--- src/rtl/mux_scan_pkg.sv ---
// Shared types for the registered N-to-1 channel scanner.
// Optional MUXSCAN_MASK_EN adds the enabled-channel search helper.
package mux_scan_pkg;

  typedef enum logic {
    IDLE = 1'b0,
    SHOW = 1'b1
  } state_e;

  localparam logic MODE_MANUAL = 1'b0;
  localparam logic MODE_SCAN   = 1'b1;

`ifdef MUXSCAN_MASK_EN
  localparam int MAX_CH = 256;

  // Lowest enabled channel strictly above cur, or -1 if none.
  // cur = -1 yields the first enabled channel.
  function automatic int next_en(
    input logic [MAX_CH-1:0] mask,
    input int                cur,
    input int                n_ch
  );
    next_en = -1;
    for (int k = MAX_CH - 1; k >= 0; k--) begin
      if (k > cur && k < n_ch && mask[k]) next_en = k;
    end
  endfunction
`endif

endpackage

--- src/rtl/mux_n_to_1.sv ---
// Combinational WIDTH-bit N-to-1 selector over a flat channel bus.
// Ports: in_data (N_CH*WIDTH), sel (SEL_W) -> dout (WIDTH); 0 if sel out of range.
module mux_n_to_1 #(
  parameter int N_CH  = 16,
  parameter int WIDTH = 8,
  parameter int SEL_W = $clog2(N_CH)
) (
  input  logic [N_CH*WIDTH-1:0] in_data,
  input  logic [SEL_W-1:0]      sel,
  output logic [WIDTH-1:0]      dout
);

  always_comb begin
    dout = '0;
    for (int k = 0; k < N_CH; k++) begin
      if (sel == SEL_W'(k)) dout = in_data[k*WIDTH +: WIDTH];
    end
  end

endmodule

--- src/rtl/mux_scan_n.sv ---
// Registered N-to-1 mux with manual and scan modes, valid/ready output stream.
// Ports: clk, rst (async high), in_data, mode, sel_in, start, out_* stream,
// busy, done, err; ch_mask only when MUXSCAN_MASK_EN is defined.
module mux_scan_n
  import mux_scan_pkg::*;
#(
  parameter int N_CH  = 16,
  parameter int WIDTH = 8,
  parameter int SEL_W = $clog2(N_CH)
) (
  input  logic                  clk,
  input  logic                  rst,
  input  logic [N_CH*WIDTH-1:0] in_data,
  input  logic                  mode,
  input  logic [SEL_W-1:0]      sel_in,
  input  logic                  start,
`ifdef MUXSCAN_MASK_EN
  input  logic [N_CH-1:0]       ch_mask,
`endif
  output logic [WIDTH-1:0]      out_data,
  output logic [SEL_W-1:0]      out_ch,
  output logic                  out_valid,
  input  logic                  out_ready,
  output logic                  busy,
  output logic                  done,
  output logic                  err
);

  state_e           state_q, state_d;
  logic [WIDTH-1:0] data_q, data_d;
  logic [SEL_W-1:0] ch_q, ch_d;
  logic             mode_q, mode_d;
  logic             done_q, done_d;
  logic             err_q, err_d;
  logic [SEL_W-1:0] mux_sel;
  logic [WIDTH-1:0] mux_dout;
  logic             sel_ok;
  logic             first_ok;
  logic [SEL_W-1:0] first_ch;
  logic             is_last;
  logic [SEL_W-1:0] next_ch;

  mux_n_to_1 #(
    .N_CH  (N_CH),
    .WIDTH (WIDTH),
    .SEL_W (SEL_W)
  ) u_mux (
    .in_data (in_data),
    .sel     (mux_sel),
    .dout    (mux_dout)
  );

  assign sel_ok = ({1'b0, sel_in} < (SEL_W+1)'(N_CH));

`ifdef MUXSCAN_MASK_EN
  logic [N_CH-1:0] mask_q, mask_d;
  int              first_i;
  int              next_i;

  always_comb begin
    first_i  = next_en(MAX_CH'(ch_mask), -1, N_CH);
    next_i   = next_en(MAX_CH'(mask_q), int'(ch_q), N_CH);
    first_ok = (first_i >= 0);
    first_ch = first_ok ? SEL_W'(first_i) : '0;
    is_last  = (next_i < 0);
    next_ch  = is_last ? ch_q : SEL_W'(next_i);
  end
`else
  assign first_ok = 1'b1;
  assign first_ch = '0;
  assign is_last  = (ch_q == SEL_W'(N_CH - 1));
  assign next_ch  = ch_q + SEL_W'(1);
`endif

  always_comb begin
    state_d = state_q;
    data_d  = data_q;
    ch_d    = ch_q;
    mode_d  = mode_q;
    done_d  = 1'b0;
    err_d   = 1'b0;
    mux_sel = ch_q;
`ifdef MUXSCAN_MASK_EN
    mask_d  = mask_q;
`endif
    unique case (state_q)
      IDLE: begin
        if (start) begin
          if (mode == MODE_MANUAL) begin
            if (sel_ok) begin
              mux_sel = sel_in;
              data_d  = mux_dout;
              ch_d    = sel_in;
              mode_d  = MODE_MANUAL;
              state_d = SHOW;
            end else begin
              err_d = 1'b1;
            end
          end else begin
`ifdef MUXSCAN_MASK_EN
            mask_d = ch_mask;
`endif
            if (first_ok) begin
              mux_sel = first_ch;
              data_d  = mux_dout;
              ch_d    = first_ch;
              mode_d  = MODE_SCAN;
              state_d = SHOW;
            end else begin
              err_d = 1'b1;
            end
          end
        end
      end
      SHOW: begin
        if (out_ready) begin
          if (mode_q == MODE_MANUAL || is_last) begin
            state_d = IDLE;
            done_d  = 1'b1;
          end else begin
            // Next word loads on the handshake edge: no bubble.
            mux_sel = next_ch;
            data_d  = mux_dout;
            ch_d    = next_ch;
          end
        end
      end
      default: state_d = IDLE;
    endcase
  end

  always_ff @(posedge clk or posedge rst) begin
    if (rst) begin
      state_q <= IDLE;
      data_q  <= '0;
      ch_q    <= '0;
      mode_q  <= MODE_MANUAL;
      done_q  <= 1'b0;
      err_q   <= 1'b0;
`ifdef MUXSCAN_MASK_EN
      mask_q  <= '0;
`endif
    end else begin
      state_q <= state_d;
      data_q  <= data_d;
      ch_q    <= ch_d;
      mode_q  <= mode_d;
      done_q  <= done_d;
      err_q   <= err_d;
`ifdef MUXSCAN_MASK_EN
      mask_q  <= mask_d;
`endif
    end
  end

  assign out_data  = data_q;
  assign out_ch    = ch_q;
  assign out_valid = (state_q == SHOW);
  assign busy      = (state_q != IDLE);
  assign done      = done_q;
  assign err       = err_q;

endmodule

--- config.mk ---
export PLATFORM = ihp-sg13g2
export DESIGN_NAME = mux_scan_n
export DESIGN_NICKNAME = d
export VERILOG_FILES = /design/src/rtl/mux_scan_pkg.sv /design/src/rtl/mux_n_to_1.sv /design/src/rtl/mux_scan_n.sv
export SDC_FILE = /design/constraint.sdc
export NUM_CORES = 1
export LEC_CHECK = 0
export ABC_CLOCK_PERIOD_IN_PS = 4120
export BUFFER_PORTS_ARGS = -buffer_cell sg13g2_buf_4
export CAP_MARGIN = 20
export CORE_MARGIN = 22
export CORE_UTILIZATION = 45
export CTS_BUF_LIST = sg13g2_buf_4 sg13g2_buf_8
export DETAILED_ROUTE_END_ITERATION = 10
export PLACE_DENSITY = 0.82
export SETUP_SLACK_MARGIN = 0.3
export SLEW_MARGIN = 5
export SYNTH_ARGS = -nofsm -noshare
export SYNTH_HDL_FRONTEND = slang
export SYNTH_SLANG_ARGS = --single-unit
--- constraint.sdc ---
create_clock -name clk -period 4.12 [get_ports clk]
set_input_delay 0 -clock clk [delete_from_list [all_inputs] [get_ports clk]]
set_output_delay 0 -clock clk [all_outputs]
set_load 0.02 [all_outputs]
Word level (Yosys, flattened, before mapping)
Index checks and enable logic that the tools add are counted.
Widths: inputs -> output; s select.
- register bits after elaboration: 15
- bits of input ports: 137
- output and inout port bits: 16
- logic and storage cells: 64
- add/sub/neg operators: 1
- equal/unequal tests: 19
- mux-type cells: 33
- bitwise gates (word level): 2
- reductions and logical operators: 4
- operator list (operator ; count):
    $mux 8 ; 19
    $eq 4x4->1 const B ; 9
    $eq 4x3->1 const B ; 4
    $mux 4 ; 4
    $pmux 8 s2 ; 1
    $eq 4x2->1 const B ; 2
    $pmux 4 s2 ; 1
    $mux 1 ; 7
    $ne 2x2->1 const B ; 3
    $add 4x1->4 const B ; 1
    $eq 4x1->1 const B ; 1
    $logic_not 4->1 ; 1
    $reduce_and 3->1 ; 1
    $not 1->1 ; 2
    $pmux 1 s2 ; 1
    $reduce_and 2->1 ; 1
    $logic_or 1x1->1 ; 1

Longest topological paths before layout
- depth in word-level cells: 25
- gate-level depth with buffers: 12
- gate-level depth less buffers: 9

By module
A second synthesis with hierarchy kept.
- cell total of the unflattened synthesis: 258
- area, all modules: 3553.1 µm²
- by module, submodules not included (module ; instances ; cells an instance ; area each (µm²) ; seq. area each (µm²)):
    mux_n_to_1 ; 1 ; 201 ; 2364.8 ; 0.0
    mux_scan_n ; 1 ; 57 ; 1188.4 ; 734.8

Worst setup path before layout
No wires, ideal clock.
- path kind: register to register
- from: register state_q (netlist: busy)
- to: register data_q[4] (netlist: out_data[4])
- library setup time: 128 ps
- arrival time: 1503 ps
- required time: 3992 ps
- slack: 2489 ps
- stages on the path, launching flop included: 11
- buffers on the path: 2
- period minus slack after synthesis: 1631 ps
- cells stage by stage: dfrbpq_1 nand3_1 buf_4 or3_1 a221oi_1 buf_4 mux2_1 a221oi_1 nor2_1 nor3_1 a22oi_1
- longest elaborated chain between the ends: 22
- elaborated cells between the ends (all ways): 42
- classes of those cells: eq/ne (18); mux (21); bitwise (1); reduce/logical (2)
- ends and longest elaborated chain (what ; RTL line ; RTL):
    start, declared ; mux_scan_n.sv:29 ; state_e state_q, state_d;
    start signal, assigned ; mux_scan_n.sv:144 ; state_q <= state_d;
    $not 1->1 (no source line) ; -- ;
    $pmux 4 s2 ; -- ;
    $logic_not 4->1 ; mux_n_to_1.sv:16 ; if (sel == SEL_W'(k)) dout = in_data[k*WIDTH +: WIDTH];
    $mux 8 (16 in series) ; mux_n_to_1.sv:16 ;
    $mux 8 ; mux_scan_n.sv:117 ; if (mode_q == MODE_MANUAL || is_last) begin
    $mux 8 ; mux_scan_n.sv:116 ; if (out_ready) begin
    $pmux 8 s2 ; mux_scan_n.sv:86 ; unique case (state_q)
    end signal, assigned ; mux_scan_n.sv:145 ; data_q <= data_d;
    end, declared ; mux_scan_n.sv:30 ; logic [WIDTH-1:0] data_q, data_d;
Parallel ways exist; a longest one is shown, timed or not. The select of a mux whose other input is x is not followed.
A chain may end at the register's enable or synchronous reset.

Worst setup path in the final report
- from: register state_q (netlist: busy)
- to: register data_q[5] (netlist: out_data[5])
The elaborated chain is that of the path after synthesis.

==> impl_summary.txt <==
----------------------------------------------------
[Floorplanning]
  Die area ... 0.0173 mm²
  TAP cells ... 0
  I/O pins ... 153
  Initial Util ... 0.475
  Core Footprint ... roughly 0.0073 mm²
  Die extent in x ... around 130 µm
  Number of placement rows ... 22
  Die boundary height ... 132 µm

[Power and ir drop]
  Total leakage power ... 147 nW
  Maximum ir drop on the vdd rail ... about 2.5 mV
  Power per cell area ... 235 mW/mm²

[Logic synthesis]
  Average instance area after synthesis ... 12.8 µm²
  Synth Register Bits ... 15
  Number of warnings reported in the yosys synthesis log ... 1
  Count of cell types in the netlist ... 31
  Portion of the post-synthesis area used by sequential elements ... 0.213
  Net Count, Synth ... 407
  Area of the mapped netlist ... 0.00345 mm²
  Dominant synthesized flop cell ... sg13g2_dfrbpq_1
  Synth Instances ... 270

[STA]
  Unrepaired setup endpoints after global routing ... false
  Slew Limit Fails ... 0
  Maximum operating frequency ... 430 MHz
  Min cycle time layout ... 2330 ps
  Pins over their fanout limit ... 0
  Slew @ Worst Pin ... 369 ps
  Total count of hold-check failures in the final report ... 0
  Worst Hold Margin ... ~42 ps
  Setup tns final ... 0 ps
  Final worst-path cycle share ... 0.565
  Final setup violation count ... 0
  Final worst clock skew ... between 1.5 and 2 ps
  Worst-case headroom to the max-slew limit ... 0.853

[Hold path]
  Min-Delay Path Depth ... 3
  Hold WC Path Type ... in -> reg

[Finish]
  Non-filler instance count after layout ... 431
  Total non-filler cell area in the finished layout ... roughly 0.0057 mm²
  Final design utilization ... 0.783
  Proportion of layout cells with a drive suffix above 1 ... 0.376
  Most common library cell in the layout ignoring fill and taps ... sg13g2_buf_4
  Most used cells in the layout excluding fill and tap cells ... sg13g2_buf_4 (156), sg13g2_a22oi_1 (29), sg13g2_mux2_1 (28), sg13g2_nor2_1 (24), sg13g2_buf_1 (23)
  Diodes inserted ... 0
  Layout-stage area growth over the synthesis result ... 65.1%
  Number of nets in the finished design ... 569
  Fill cells ... 352

[Critical path]
  CP Capture Type ... flip-flop
  Largest fanout of any net on the critical path ... 8
  Cell-by-cell trace of the critical path ... nand3_1 -> or3_1 -> a221oi_1 -> buf_1 -> buf_1 -> buf_1 -> and3_2 -> a22oi_1 -> nor2_1 -> a221oi_1 -> a22oi_1
  Worst path arrival time ... approximately 2400 ps
  Critical path's slowest cell ... sg13g2_a221oi_1
  Required time reported for the critical path endpoint ... 4170 ps
  Delay contributed by the slowest stage of the critical path ... 320 ps
  Most frequent CP cell ... sg13g2_buf_1
  Startpoint type of the worst setup path ... flip-flop
  Number of cells on the worst reg-to-reg path ... 11
  Worst Path Class, Setup ... reg -> reg

[Global routing]
  Maximum number of pins on one net before global-route repair ... 9
  Remaining Overflow, GRT ... 0
  GRT Util Overall ... 0.112
  Antenna violations before repair ... 0
  Wire length of the first global-routing pass ... 21100 µm
  Vias in the first global route ... 2775

[CTS]
  Reg clk slew, reported paths ... ~40 ps
  Clock root buffer ... sg13g2_buf_4
  Number of clock sinks seen by CTS ... 15
  Number of cells upsized or downsized after cts ... 0
  Insertion delay of the later-clocked pin in the worst-skew pair ... 180 ps
  CTS H-tree depth ... 2
  TritonCTS Buffers ... 5
  Clock Tree Buf Depth ... 2
  Clock tree from TritonCTS ... done

[Route]
  Number of detailed-routing iterations run before antenna repair ... 4
  Average via count per standard cell ... 6.21
  Wire length per cell after detailed routing ... 33.1 µm
  Total number of vias ... 2676
  Total wire length ... 14300 µm
  DRC violations left ... 0
  Antenna-violating nets left ... 0
  Initial detailed-routing violation count ... around 140

[Placed design]
  Instance count after placement with tap cells included ... ~420
  Weighted congestion at the end of routability-driven global placement ... ~0.62
  Placement Cell Area ... approximately 0.0056 mm²
  Hpwl dp ... 12500 µm
  Number of input and output port buffers inserted ... roughly 150

[Outcome]
  Outcome ... finished clean

[Job]
  Max cap viols ... 0

----------------------------------------------------
==> cell usage after synthesis (4+ instances only) <==
library cell / n / area, µm²
sg13g2_and2_1: 12 / 109
sg13g2_inv_1: 19 / 103
sg13g2_nor2_1: 24 / 174
sg13g2_a21oi_1: 17 / 154
sg13g2_nand2_1: 14 / 102
sg13g2_a22oi_1: 29 / 315
sg13g2_nand4_1: 8 / 87.1
sg13g2_nor3_1: 4 / 36.3
sg13g2_buf_1: 6 / 43.5
sg13g2_mux2_1: 28 / 508
sg13g2_nor2b_1: 10 / 90.7
sg13g2_nand3_1: 21 / 191
sg13g2_o21ai_1: 12 / 109
sg13g2_nor4_1: 4 / 43.5
sg13g2_a221oi_1: 13 / 189
sg13g2_buf_2: 10 / 90.7
sg13g2_dfrbpq_1: 15 / 735
==> area by class of cell <==
class                   count  area, µm²  share of cell area
repair buffers            176       2390               0.420
multi-input cells         212       2360               0.415
flip-flops and latches     15        735               0.129
inverters                  21        118              0.0207
clock inverters             1       5.44            0.000956
tie cells                   1       7.26             0.00128
clock buffers               5       72.6              0.0128
==> critical path, delay by kind of cell, from the launching register on <==
family	cells	cell delay (ps)
AO/OA/AOI/OAI	4	540
buffers and inverters	3	630
flip-flops	1	260
AND/OR/NAND/NOR	4	760
==> registers in the layout, summed over array words and instances, names as in the netlist <==
| signal | flops |
|---|---|
| done | 1 |
| mode_q | 1 |
| busy | 1 |
| out_data | 8 |
| out_ch | 4 |
==> what timing repair did <==
action                    4_1_cts  5_1_grt
hold buffers                    2        0
hold endpoints to repair        2        0
setup buffers                   0        0
==> per-stage QoR <==
| stage | power (W) | worst slack, ps |
|---|---|---|
| finish | 0.00134 | 1790 |
| CTS | 0.00133 | 1840 |
| floorplan | 0.000938 | 2490 |
| global route | 0.00143 | 1590 |
| detailed placement | 0.00124 | 1850 |
| global placement | 0.00123 | 1950 |
==> routing by layer <==
metal   share of wire  track usage  vias to the layer above  wire length (µm)
Metal1              -            -                     1335                 -
Metal2           0.48        0.278                     1233              6870
Metal3           0.45        0.175                      105              6470
Metal4          0.063      0.00725                        3               898
Metal5         0.0015            0                        -                22
==> cell families (layout without fill, tap and decap cells) <==
| logic type | after synthesis | after routing | synth area share |
|---|---|---|---|
| other | 1 | 1 | 0.00211 |
| flip-flops | 15 | 15 | 0.213 |
| AO/OA/AOI/OAI | 74 | 74 | 0.234 |
| buffers and inverters | 42 | 203 | 0.0995 |
| multiplexers | 30 | 30 | 0.170 |
| AND/OR/NAND/NOR | 108 | 108 | 0.282 |
==> worst paths after layout <==
| check | start | to | slack, ps |
|---|---|---|---|
| worst max-delay path | busy$_DFF_PP0_ | out_data[5]$_DFFE_PP0P_ | 1790 |
| worst min-delay path | mode | mode_q$_DFFE_PP0P_ | 40 |
| worst max register to register | busy$_DFF_PP0_ | out_data[5]$_DFFE_PP0P_ | 1790 |
| worst min register to register | out_data[6]$_DFFE_PP0P_ | out_data[6]$_DFFE_PP0P_ | 310 |
| max in group asynchronous | rst | out_ch[3]$_DFF_PP0_ | 3560 |
| min in group asynchronous | rst | out_data[4]$_DFFE_PP0P_ | 230 |
==> power by group <==
part           internal, W  total (W)  switching [W]
clock            0.0000451  0.0000802      0.0000350
combinational     0.000409   0.000933       0.000524
sequential        0.000289   0.000325      0.0000363
Power figures use the tool's default switching activity.
